## src/rtl/bool_tt_sweeper.sv

```systemverilog
// Sweeps {a,b,c} through 0..7 into a boolean stage, captures e into a truth table, compares to EXPECTED_TT.
// Latency: SETTLE_CYCLES+1 cycles per vector; done pulses 8*(SETTLE_CYCLES+1)+1 cycles after start accept.
// Backpressure: none; start is honoured only in IDLE and dropped otherwise. Optional err_cnt via BOOL_TT_ERRCNT_EN.
module bool_tt_sweeper #(
    parameter int         SETTLE_CYCLES = 2,
    parameter logic [7:0] EXPECTED_TT   = 8'h57
) (
    input  logic       clk,
    input  logic       rst_n,
    input  logic       start,
    output logic [2:0] abc,
    input  logic       e_in,
    output logic       busy,
    output logic       done,
    output logic [7:0] truth_table,
    output logic       match
`ifdef BOOL_TT_ERRCNT_EN
    ,
    output logic [7:0] err_cnt
`endif
);

    typedef enum logic [1:0] {
        IDLE   = 2'd0,
        SETTLE = 2'd1,
        SAMPLE = 2'd2,
        DONE   = 2'd3
    } state_t;

    localparam logic [3:0] CNT_LAST = 4'(SETTLE_CYCLES - 1);

    state_t     state;
    state_t     state_nxt;
    logic [2:0] idx;
    logic [3:0] cnt;
    logic       tt_pass;

    assign tt_pass = (truth_table == EXPECTED_TT);

    always_ff @(posedge clk or negedge rst_n) begin
        if (!rst_n) begin
            state <= IDLE;
        end else begin
            state <= state_nxt;
        end
    end

    always_comb begin
        state_nxt = state;
        case (state)
            IDLE:    if (start) state_nxt = SETTLE;
            SETTLE:  if (cnt == CNT_LAST) state_nxt = SAMPLE;
            SAMPLE:  state_nxt = (idx == 3'd7) ? DONE : SETTLE;
            DONE:    state_nxt = IDLE;
            default: state_nxt = IDLE;
        endcase
    end

    // The done pulse and the compare result are both registered on the DONE exit edge,
    // so the table already holds the bit-7 sample when compared.
    always_ff @(posedge clk or negedge rst_n) begin
        if (!rst_n) begin
            abc         <= 3'd0;
            idx         <= 3'd0;
            cnt         <= 4'd0;
            busy        <= 1'b0;
            done        <= 1'b0;
            truth_table <= 8'h00;
            match       <= 1'b0;
        end else begin
            done <= 1'b0;
            case (state)
                IDLE: begin
                    if (start) begin
                        abc         <= 3'd0;
                        idx         <= 3'd0;
                        cnt         <= 4'd0;
                        busy        <= 1'b1;
                        truth_table <= 8'h00;
                        match       <= 1'b0;
                    end
                end
                SETTLE: begin
                    cnt <= cnt + 4'd1;
                end
                SAMPLE: begin
                    truth_table[idx] <= e_in;
                    if (idx == 3'd7) begin
                        busy <= 1'b0;
                    end else begin
                        idx <= idx + 3'd1;
                        abc <= idx + 3'd1;
                        cnt <= 4'd0;
                    end
                end
                DONE: begin
                    done  <= 1'b1;
                    match <= tt_pass;
                end
                default: ;
            endcase
        end
    end

`ifdef BOOL_TT_ERRCNT_EN
    always_ff @(posedge clk or negedge rst_n) begin
        if (!rst_n) begin
            err_cnt <= 8'h00;
        end else if (state == DONE && !tt_pass && err_cnt != 8'hFF) begin
            err_cnt <= err_cnt + 8'd1;
        end
    end
`endif

endmodule

```

## config.mk

```make
export PLATFORM = asap7
export DESIGN_NAME = bool_tt_sweeper
export DESIGN_NICKNAME = d
export VERILOG_FILES = /design/src/rtl/bool_tt_sweeper.sv
export SDC_FILE = /design/constraint.sdc
export NUM_CORES = 1
export LEC_CHECK = 0
export ABC_AREA = 1
export BUFFER_PORTS_ARGS = -buffer_cell BUFx2_ASAP7_75t_R
export CAP_MARGIN = 30
export CORE_ASPECT_RATIO = 0.9
export CORE_UTILIZATION = 44
export CORNER = BC
export CTS_CLUSTER_DIAMETER = 30
export DETAILED_ROUTE_END_ITERATION = 7
export GPL_TIMING_DRIVEN = 0
export PLACE_DENSITY_LB_ADDON = 0.1
export SLEW_MARGIN = 15
export SYNTH_ARGS = -nofsm -noshare
export SYNTH_HDL_FRONTEND = slang
export SYNTH_SLANG_ARGS = --single-unit
export TNS_END_PERCENT = 100
```

## constraint.sdc

```tcl
# times in ps, capacitances in fF
create_clock -name clk -period 147 [get_ports clk]
set_clock_uncertainty 10 [all_clocks]
set_input_delay 22.05 -clock clk [delete_from_list [all_inputs] [get_ports clk]]
set_output_delay 22.05 -clock clk [all_outputs]
set_load 3 [all_outputs]
```

Word-level counts from Yosys, hierarchy flattened:

Cells that the tools add are included.

* logic and storage cells: 53
* bits in registers: 20
* input bits: 4
* output and inout bits: 14

* $add $sub $neg: 2
* muxes and demuxes: 21
* order comparisons: 2
* reductions and logical operators: 11
* equal/unequal tests: 10

Operators by type and width (number)
* $pmux W8 S2: 1
* $pmux W4 S3: 1
* $reduce_and A3 Y1: 3
* $bwmux W8: 1
* $eq A8 B7 Y1 const B: 1
* $mux W4: 2
* $mux W8: 1
* $ne A2 B2 Y1 const B: 4
* $pmux W2 S4: 1
* $mux W2: 3
* $mux W3: 2
* $pmux W3 S2: 1
* $reduce_and A2 Y1: 3
* $mux W1: 5
* $add A4 B1 Y4 const B: 1
* $eq A2 B2 Y1 const B: 2
* $eq A4 B1 Y1 const B: 1
* $lt A3 B4 Y1 const B: 1
* $pmux W1 S2: 2
* $reduce_bool A2 Y1: 2
* $add A3 B1 Y3 const B: 1
* $demux W1 S3: 1
* $eq A3 B3 Y1 const B: 1
* $ge A3 B1 Y1 const B: 1
* other kinds (4): 4

Longest topological paths before layout:

Gate-level depths: netlist of run 1.

* word-level depth: 6
* gate-level depth with buffers: 6

Worst setup path after synthesis of run 1:

No wires, ideal clock.

* path kind: flip-flop to flip-flop
* start: reg state[1]
* end: reg truth_table[3]
* setup slack: -19.2 ps
* period minus slack after synthesis: 166.2 ps
* data arrival time: 140.9 ps
* setup time: 15.3 ps
* cell stages (with the launch flop): 7
* required time: 121.7 ps
* cells stage by stage: DFFASRHQNx1 > INVx4 > BUFx12f > AND3x1 > BUFx6f > NAND2x1 > OAI21x1

* word-level cells in the longest chain between the ends: 3
* elaborated cells on any way between the ends: 6

RTL lines
* from (decl): RTL line 32 `state_t state;`
* from (signal assigned): RTL line 44 `state <= state_nxt;`
* $eq A2 B2 Y1 or $logic_not A2 Y1 (tied branches): RTL line 72 `case (state)`
* $reduce_bool A2 Y1 (no source line) or $ne A2 B2 Y1 (tied branches)
* $reduce_and A2 Y1 (no source line)
* to (signal, indexed assignment): RTL line 87 `truth_table[idx] <= e_in;`
* to (decl): RTL line 15 `output logic [7:0] truth_table,`

Several ways; a longest one is shown, not always the timed one.
A chain may end at the register's enable or synchronous reset.

Final worst setup path of run 1:

* start: reg state[1]
* end: reg truth_table[6]

Same word-level chain as after synthesis.

==> results.sh, run 1 <==
export IMPL_area_delta_synth_final_pct=34.4
export IMPL_clkTransAtPathRegs_ps=24
export IMPL_ant_nets=0
export IMPL_synth_cells=139
export IMPL_io_pins=18
export IMPL_cts_tree="built"
export IMPL_crit_family="buffers and inverters"
export IMPL_endpoint_kind="flop"
export IMPL_rsz0062_at_grt="true"
export IMPL_htreeDepth=1
export IMPL_die_w_um=8.78
export IMPL_sequentialPowerShare_pct=25.3
export IMPL_fmax_ghz=6.30
export IMPL_synth_seq_area_share_pct=41.6
export IMPL_min_path_type="primary input to asynchronous set/reset pin"
export IMPL_worstSetupStartpointType="flop"
export IMPL_std_cell_rows=22
export IMPL_grt_pass1_wl_um=571
export IMPL_synthTopCellsByArea="DFFASRHQNx1 (42%), NAND2x1 (15%), OAI21x1 (12%), AOI21x1 (7.7%), INVx1 (6.0%)"
export IMPL_numPortBuffers=17
export IMPL_fill_cells=233
export IMPL_fin_crit_ps=159
export IMPL_pre_cts_ws_ps=-26.8
export IMPL_die_area_um2=71.2
export IMPL_r2r_cells=7
export IMPL_combPwrFrac_pct=66.9
export IMPL_ir_worst_vdd_v=0.0131
export IMPL_numCtsBuffers=3
export IMPL_cp_required_ps=158
export IMPL_routed_wl_um=318
export IMPL_clock_sinks=20
export IMPL_antenna_cells=0
export IMPL_clock_latency_ps=33
export IMPL_fin_cells=247
export IMPL_final_setup_worst_slack_ps=-11.6
export IMPL_drt_iter0_markers=10
export IMPL_postSynthAreaPerCell_um2=0.131
export IMPL_dr_pass1_iters=3
export IMPL_final_layout_size_suffix_gt1_share_pct=32.5
export IMPL_crit_type="flop to flop"
export IMPL_fin_total_pwr_w=0.00112
export IMPL_worstSetupStartpoint="state[1]"
export IMPL_crit_top_cell="BUFx6f"
export IMPL_viasPerCell=5.22
export IMPL_initial_utilization_pct=45.4
export IMPL_finalSetupViolations=19
export IMPL_slowest_delay_ps=46
export IMPL_p_sw_share_pct=47.9
export IMPL_hpwl_um=238
export IMPL_r2r_end="truth_table[6]"
export IMPL_coreArea_um2=40.1
export IMPL_crit_slowest_cell="DFFASRHQNx1"
export IMPL_grt_max_degree=21
export IMPL_violations="setup timing"
export IMPL_r2r_start="state[1]"
export IMPL_grt_pass1_vias=1248
export IMPL_tightest_slew_ps=65.9
export IMPL_cts_root_buf="BUFx2"
export IMPL_hold_viol=0
export IMPL_switching_power_w=0.000537
export IMPL_outcome="finished, violations left"
export IMPL_yosys_warnings=1
export IMPL_timing_final_crit_share_pct=108
export IMPL_worst_path_buf_inv=4
export IMPL_wl_per_cell_um=1.29
export IMPL_internal_power_w=0.000583
export IMPL_fin_nets=209
export IMPL_synth_top_area_share_pct=41.6
export IMPL_pwr_share_clk_pct=7.9
export IMPL_powerDensity_mw_per_mm2=45800
export IMPL_relSlewSlack_pct=79.4
export IMPL_setup_tns_final_ps=-129
export IMPL_cap_viol_max_count=0
export IMPL_p_leak_nw=13.4
export IMPL_placed_cells=219
export IMPL_die_y_um=8.10
export IMPL_grt_overflow_total=0
export IMPL_clk_path_buf_depth=2
export IMPL_gp_congestion=0.486
export IMPL_yosys_register_bits=20
export IMPL_r2r_slack_ps=-12
export IMPL_cp_arrival_ps=170
export IMPL_synth_top_area_cell="DFFASRHQNx1"
export IMPL_crit_fanout=8
export IMPL_syn_area_um2=18.2
export IMPL_crit_cells=7
export IMPL_yosysUniqueCellTypes=22
export IMPL_report_final_slew_viol_count=0
export IMPL_vias=1289
export IMPL_grt_use_total_pct=6.14
export IMPL_cp_cell_sequence="BUFx6f, INVx4, BUFx12f, AND3x1, BUFx6f, NAND2x1, OAI21x1"
export IMPL_crit_end="truth_table[6]"
export IMPL_drc=0
## state kept, by name (all words and copies together), names as in the netlist
signal / cells
busy: 1
cnt: 4
done: 1
idx: 3
match: 1
state: 2
truth_table: 8
## stage by stage
stage                     util, %  hold slack, ps  area, um2
after CTS                    59.7            6.13       23.9
after global routing         61.0            6.36       24.5
after floorplan                 -           -4.85       19.1
after global placement       53.8            22.4       21.6
final                        61.0            6.36       24.5
after detailed placement     53.8            22.6       21.6
## per-layer routing
| metal | part of all wire, % | GRT usage, % | routed length, um | vias up |
|---|---|---|---|---|
| M2 | 42 | 14.9 | 135 | 706 |
| M1 | - | - | - | 528 |
| M3 | 48 | 12.0 | 154 | 43 |
| M6 | 0 | 0 | 0 | 0 |
| M4 | 5.7 | 1.45 | 18 | 12 |
| M5 | 2.8 | 1.63 | 9 | 0 |
| M7 | 0 | 0 | 0 | - |
## how the worst min path moves through the flow
stage,to,cells past startpoint,slack (ps)
5_1_grt,truth_table[6],3,6
4_1_cts,truth_table[6],3,6
3_3_place_gp,truth_table[4],1,22
6_report,truth_table[6],3,6
3_5_place_dp,truth_table[6],1,23
2_1_floorplan,busy,0,-5
## synthesized netlist by cell type
master and number:
DFFASRHQNx1 20, XOR2x2 1, OA21x2 1, INVx2 3, OR3x1 1, NOR2x1 8
AND3x1 2, BUFx6f 1, INVx1 25, BUFx3 1, TIEHIx1 1, NAND2x2 1
OR2x2 1, OR4x1 1, NAND2x1 31, OAI21x1 18, NOR2x2 3, AOI21x1 12
AO21x1 2, BUFx12f 1, INVx4 3, AND2x2 2
## cell type report
| type | count | area, um2 | area share (%) |
|---|---|---|---|
| Clock buffer | 3 | 0.219 | 0.894 |
| Inverter | 31 | 1.56 | 6.38 |
| Timing Repair Buffer | 41 | 3.72 | 15.2 |
| Timing Repair inverter | 1 | 0.0583 | 0.238 |
| Sequential cell | 20 | 7.58 | 31.0 |
| Tap cell | 44 | 1.28 | 5.24 |
| Multi-Input combinational cell | 84 | 8.68 | 35.5 |
| Buffer | 3 | 0.496 | 2.03 |
| Tie cell | 20 | 0.875 | 3.58 |
## cell usage in the layout (no fill, tap or decap), drive strengths merged
cell type / instances
AOI21: 12
OR4: 1
AND3: 2
OR2: 1
XOR2: 1
NOR2: 11
OR3: 1
OA21: 1
BUF: 47
NAND2: 32
INV: 32
OAI21: 18
TIEHI: 20
AND2: 2
AO21: 2
DFFASRHQN: 20
## tightest hold or removal path: stages
cell	delay, ps
BUFx2	10
BUFx2	11
BUFx2	33
## timing repair
| item | in CTS | in global routing |
|---|---|---|
| cloned | 1 | 0 |
| hold endpoints to repair | 21 | 0 |
| pin swaps | 7 | 3 |
| setup endpoints to repair | 27 | 27 |
| gates resized for setup | 9 | 4 |
| setup buffers | 16 | 5 |
| hold buffers | 3 | 0 |
## power groups by stage
| stage | combinational, W | clock (W) | sequential (W) |
|---|---|---|---|
| 2_1_floorplan | 0.000485 | 0 | 0.000314 |
| 3_3_place_gp | 0.000561 | 0 | 0.000318 |
| 3_5_place_dp | 0.000566 | 0 | 0.000320 |
| 4_1_cts | 0.000727 | 0.0000921 | 0.000283 |
| 5_1_grt | 0.000785 | 0.0000976 | 0.000286 |
| 6_report | 0.000749 | 0.0000883 | 0.000283 |
## kinds of logic (layout without fill, tap and decap cells)
kind of cell / after synthesis / count (layout) / synth area share, %
compound gates: 33 / 33 / 20.7
xor+xnor: 1 / 1 / 0.881
buf+inv: 34 / 79 / 11.1
flops: 20 / 20 / 41.6
other cells: 1 / 20 / 0.240
simple gates: 50 / 50 / 25.4
No activity file was read; power rests on OpenSTA's default activity.
==> run 2, diff against run 1 <==
- BUFFER_PORTS_ARGS: -buffer_cell BUFx2_ASAP7_75t_R -> -buffer_cell BUFx4_ASAP7_75t_R
- CORE_MARGIN: default -> 0.75
- RECOVER_POWER: default -> 50
==> run 2 against run 1 <==
Against the previous run: the run still ends with setup timing unresolved; core utilization rose by 4.3 points; worst hold slack got worse by 2.3 ps; count of clock-buffer cells in the layout rose by 1; final cell count rose by 4.0%; setup slack got worse by 1.0 ps; via count rose by 3.7%; die area fell by 12%; register-to-register slack barely moved; global-route usage rose by 1.0 points; first-iteration DRC count did not move; flip-flop and latch count did not move; routed wire length rose by 2.8%.
==> results.sh, run 2 (same netlist as run 1, synthesis figures left out) <==
export IMPL_internal_power_w=0.000658
export IMPL_grt_overflow_total=0
export IMPL_grt_pass1_wl_um=572
export IMPL_die_y_um=7.60
export IMPL_final_cell_mix="BUFx3 (30), NAND2x1 (27), INVx1 (22), DFFASRHQNx1 (20), TIEHIx1 (20)"
export IMPL_dr_pass1_iters=2
export IMPL_crit_type="flop to flop"
export IMPL_cap_viol_max_count=0
export IMPL_top_register="truth_table"
export IMPL_fin_nets=218
export IMPL_hpwl_um=226
export IMPL_worstSetupStartpoint="state[1]"
export IMPL_endpoint_kind="flop"
export IMPL_area_delta_synth_final_pct=43.9
export IMPL_relSlewSlack_pct=79.7
export IMPL_numPortBuffers=17
export IMPL_clkTransAtPathRegs_ps=26
export IMPL_hold_viol=0
export IMPL_wl_per_cell_um=1.27
export IMPL_fill_cells=220
export IMPL_fmax_ghz=6.26
export IMPL_p_sw_share_pct=46.2
export IMPL_pre_cts_ws_ps=-25.8
export IMPL_multi_input_area_um2=8.97
export IMPL_hp_start="start"
export IMPL_pwr_share_clk_pct=10.0
export IMPL_r2r_cells=5
export IMPL_report_final_slew_viol_count=0
export IMPL_io_pins=18
export IMPL_final_layout_size_suffix_gt1_share_pct=39.0
export IMPL_clock_latency_ps=35
export IMPL_ir_worst_vdd_v=0.0122
export IMPL_r2r_slack_ps=-13
export IMPL_ant_nets=0
export IMPL_cts_tree="built"
export IMPL_violations="setup timing"
export IMPL_cts_root_buf="BUFx2"
export IMPL_outcome="finished, violations left"
export IMPL_fin_total_pwr_w=0.00122
export IMPL_sequentialPowerShare_pct=23.3
export IMPL_finalSetupViolations=21
export IMPL_powerDensity_mw_per_mm2=46700
export IMPL_die_area_um2=63.0
export IMPL_switching_power_w=0.000565
export IMPL_worstSetupStartpointType="flop"
export IMPL_placed_cells=219
export IMPL_die_w_um=8.28
export IMPL_timing_final_crit_share_pct=109
export IMPL_min_path_type="primary input to flop"
export IMPL_cp_arrival_ps=174
export IMPL_gp_congestion=0.503
export IMPL_grt_use_total_pct=7.16
export IMPL_r2r_start="state[1]"
export IMPL_initial_utilization_pct=45.4
export IMPL_drc=0
export IMPL_reg_largest_list="truth_table: 8 flops, cnt: 4 flops, idx: 3 flops"
export IMPL_crit_fanout=3
export IMPL_final_setup_worst_slack_ps=-12.7
export IMPL_clock_sinks=20
export IMPL_grt_pass1_vias=1328
export IMPL_coreArea_um2=40.1
export IMPL_combPwrFrac_pct=66.7
export IMPL_crit_end="idx[2]"
export IMPL_largest_reg_flops=8
export IMPL_tightest_slew_ps=65.0
export IMPL_area_sequential_um2=7.58
export IMPL_routed_wl_um=327
export IMPL_antenna_cells=0
export IMPL_std_cell_rows=22
export IMPL_vias=1337
export IMPL_fin_crit_ps=160
export IMPL_numCtsBuffers=3
export IMPL_final_common_cell="BUFx3"
export IMPL_fin_cells=257
export IMPL_htreeDepth=1
export IMPL_drt_iter0_markers=10
export IMPL_grt_max_degree=21
export IMPL_rsz0062_at_grt="true"
export IMPL_clk_path_buf_depth=2
export IMPL_viasPerCell=5.20
export IMPL_cp_required_ps=162
export IMPL_r2r_end="idx[2]"
export IMPL_p_leak_nw=15.4
[run 2: per-stage QoR]
stage | cell area [um2] | hold slack, ps | utilization, % | setup TNS [ps]
after floorplan | 19.1 | -4.85 | - | -250
after detailed placement | 22.1 | 21.2 | 55.1 | -391
after CTS | 25.4 | 3.50 | 63.5 | -117
final | 26.2 | 4.02 | 65.3 | -160
after global routing | 26.2 | 2.66 | 65.3 | -251
after global placement | 22.1 | 21.2 | 55.1 | -371
[run 2: final cells by class]
class,count,area share (%)
buffer,3,1.89
clock buffer,4,1.50
inverter,31,6.07
multi-input combinational,84,34.2
sequential,20,28.9
tap,44,4.90
tie,20,3.34
timing repair buffer,50,18.9
timing repair inverter,1,0.223
[run 2: power groups by stage]
stage | registers, W | logic, W | clock network (W)
after floorplan | 0.000314 | 0.000485 | 0
after global placement | 0.000318 | 0.000584 | 0
after detailed placement | 0.000320 | 0.000588 | 0
after CTS | 0.000286 | 0.000779 | 0.000125
after global routing | 0.000288 | 0.000855 | 0.000133
final | 0.000285 | 0.000816 | 0.000122
[run 2: timing repair]
action,4_1_cts,5_1_grt
cloned,1,0
endpoints found under the setup margin,30,29
hold buffers,2,0
hold endpoints to repair,20,0
pin swaps,7,4
setup buffers,26,5
resized for setup,12,12
[run 2: worst min-delay path by stage]
stage / end / slack [ps] / cells after the start
after global placement: truth_table[4] / 21 / 1
final: busy / 4 / 4
after detailed placement: truth_table[6] / 21 / 1
after global routing: busy / 3 / 4
after floorplan: busy / -5 / 0
after CTS: busy / 4 / 4
[run 2: routing by layer]
layer / vias up / routed length, um / GRT usage, %
M5: 0 / 8 / 1.95
M2: 725 / 128 / 15.9
M6: 0 / 0 / 0
M3: 52 / 168 / 14.8
M1: 547 / - / -
M7: - / 0 / 0
M4: 13 / 22 / 2.00
[run 2: worst max-delay path: stages, from the launching register on]
cell and delay, ps:
DFFASRHQNx1 57, BUFx3 20, AOI21x1 17, BUFx3 18, AO21x1 13, AND2x2 14
==> run 3, diff against run 2 <==
- ABC_AREA: 1 -> default
==> run 3 against run 2 <==
Against the previous run: flip-flop and latch count is the same; synthesized cell count shrank 14%; sequential share of layout area is 3.1 points higher; design area is 9.6% lower; register-to-register slack improved by 2 ps; fmax rose by 1.0%; core utilization down 0.86 points; the run still ends with setup timing unresolved.
==> results.sh, run 3 <==
export IMPL_outcome="finished, violations left"
export IMPL_violations="setup timing"
export IMPL_routed_wl_um=322
export IMPL_postSynthAreaPerCell_um2=0.142
export IMPL_r2r_start="state[0]"
export IMPL_grt_max_degree=21
export IMPL_ir_worst_vdd_v=0.00760
export IMPL_fin_total_pwr_w=0.000840
export IMPL_vias=1325
export IMPL_rsz0062_at_grt="true"
export IMPL_min_path_type="primary input to flop"
export IMPL_hpwl_um=219
export IMPL_wl_per_cell_um=1.44
export IMPL_io_pins=18
export IMPL_synth_top_area_cell="DFFASRHQNx1"
export IMPL_top_register="truth_table"
export IMPL_syn_area_um2=16.8
export IMPL_die_y_um=7.37
export IMPL_worstSetupStartpoint="state[0]"
export IMPL_reg_largest_list="truth_table: 8 flops, cnt: 4 flops, idx: 3 flops"
export IMPL_slowest_delay_ps=52
export IMPL_crit_slowest_cell="DFFASRHQNx1"
export IMPL_tightest_slew_ps=64.9
export IMPL_antenna_cells=0
export IMPL_clock_latency_ps=34
export IMPL_p_leak_nw=14.9
export IMPL_cts_tree="built"
export IMPL_relSlewSlack_pct=79.7
export IMPL_crit_cells=4
export IMPL_die_area_um2=59.1
export IMPL_cp_arrival_ps=170
export IMPL_worst_path_buf_inv=1
export IMPL_endpoint_kind="flop"
export IMPL_fill_cells=215
export IMPL_viasPerCell=5.92
export IMPL_crit_type="flop to flop"
export IMPL_final_cell_mix="DFFASRHQNx1 (20), TIEHIx1 (20), BUFx3 (20), INVx1 (14)"
export IMPL_drt_iter0_markers=33
export IMPL_area_delta_synth_final_pct=40.7
export IMPL_cp_cell_sequence="BUFx6f, OA211x2, NAND2x1, AO21x2"
export IMPL_grt_use_total_pct=7.50
export IMPL_coreArea_um2=36.7
export IMPL_cp_required_ps=159
export IMPL_synthTopCellsByArea="DFFASRHQNx1 (45%), AO21x1 (4.2%), AO21x2 (3.6%), INVx1 (3.6%), NOR2x1 (3.6%)"
export IMPL_htreeDepth=1
export IMPL_grt_pass1_wl_um=564
export IMPL_crit_end="truth_table[7]"
export IMPL_report_final_slew_viol_count=0
export IMPL_grt_pass1_vias=1254
export IMPL_largest_reg_flops=8
export IMPL_fin_nets=188
export IMPL_yosys_warnings=1
export IMPL_synth_seq_area_share_pct=45.0
export IMPL_fin_crit_ps=158
export IMPL_std_cell_rows=21
export IMPL_setup_tns_final_ps=-135
export IMPL_synth_top_area_share_pct=45.0
export IMPL_crit_fanout=7
export IMPL_cap_viol_max_count=0
export IMPL_numPortBuffers=16
export IMPL_timing_hold_ws_ps=8.97
export IMPL_gp_congestion=0.484
export IMPL_multi_input_area_um2=7.51
export IMPL_dr_pass1_iters=3
export IMPL_finalSetupViolations=18
export IMPL_final_layout_size_suffix_gt1_share_pct=45.6
export IMPL_yosys_register_bits=20
export IMPL_synth_cells=119
export IMPL_crit_family="flip-flops"
export IMPL_numCtsBuffers=3
export IMPL_timing_final_crit_share_pct=108
export IMPL_powerDensity_mw_per_mm2=35500
export IMPL_final_setup_worst_slack_ps=-11.1
export IMPL_hold_viol=0
export IMPL_pre_cts_ws_ps=-10.2
export IMPL_grt_overflow_total=0
export IMPL_synth_top_flop_cell="DFFASRHQNx1"
export IMPL_final_util_pct=64.5
export IMPL_yosysMostFrequentCell="DFFASRHQNx1"
export IMPL_r2r_end="truth_table[7]"
export IMPL_synth_cells_most_frequent="DFFASRHQNx1 (20), INVx1 (14), AO21x1 (8)"
export IMPL_fmax_ghz=6.33
export IMPL_initial_utilization_pct=45.8
export IMPL_drc=0
export IMPL_clk_path_buf_depth=2
export IMPL_area_sequential_um2=7.58
export IMPL_r2r_slack_ps=-11
export IMPL_cts_root_buf="BUFx2"
export IMPL_clkTransAtPathRegs_ps=24
export IMPL_clock_sinks=20
export IMPL_yosysUniqueCellTypes=31
export IMPL_ant_nets=0
export IMPL_async_reset_ff_share_pct=100
export IMPL_die_w_um=8.02
export IMPL_r2r_cells=4
export IMPL_worstSetupStartpointType="flop"
[run 3: cells by family after synthesis]
logic type / Yosys count / share of synthesized area (%)
xor+xnor: 2 / 1.90
compound gates: 32 / 21.6
flops: 20 / 45.0
simple gates: 36 / 20.2
buf+inv: 28 / 11.1
other cells: 1 / 0.260
[run 3: worst min-delay path by stage]
stage	start	depth (start not counted)	to
floorplan	rst_n	0	busy
finish	start	4	idx[2]
CTS	start	4	idx[2]
global placement	rst_n	1	state[0]
detailed placement	rst_n	1	state[0]
global route	start	4	idx[2]
[run 3: final cells by class]
class	count	area share (%)
Sequential cell	20	32.0
Multi-Input combinational cell	70	31.7
Timing Repair Buffer	41	17.4
Tap cell	42	5.17
Inverter	21	4.98
Buffer	7	4.18
Tie cell	20	3.69
Clock buffer	3	0.923
[run 3: worst register-to-register path, stage by stage (launching register included)]
cell and delay [ps]:
DFFASRHQNx1 52, BUFx6f 20, OA211x2 35, NAND2x1 14, AO21x2 15
[run 3: timing repair]
item	CTS	global route
pin swaps	8	7
endpoints found under the setup margin	21	27
hold buffers	3	0
resized for setup	8	19
setup buffers	13	9
endpoints found under the hold margin	23	0
[run 3: metal layers]
metal | routed length [um] | global-route usage [%]
M2 | 133 | 17.1
M3 | 157 | 15.2
M5 | 9 | 2.67
M6 | 0 | 0
M7 | 0 | 0
M4 | 22 | 1.71
[run 3: through the flow]
| stage | std cells | area (um2) |
|---|---|---|
| detailed placement | 196 | 20.6 |
| finish | 224 | 23.7 |
| global placement | 196 | 20.6 |
| CTS | 215 | 22.5 |
| floorplan | 138 | 17.8 |
| global route | 224 | 23.7 |
[run 3: report_power, final]
| part | leakage (nW) | total, W | internal, W | switching [W] |
|---|---|---|---|---|
| clock network | 0.130 | 0.0000887 | 0.0000280 | 0.0000607 |
| registers | 2.09 | 0.000234 | 0.000201 | 0.0000333 |
| logic | 12.7 | 0.000517 | 0.000257 | 0.000260 |
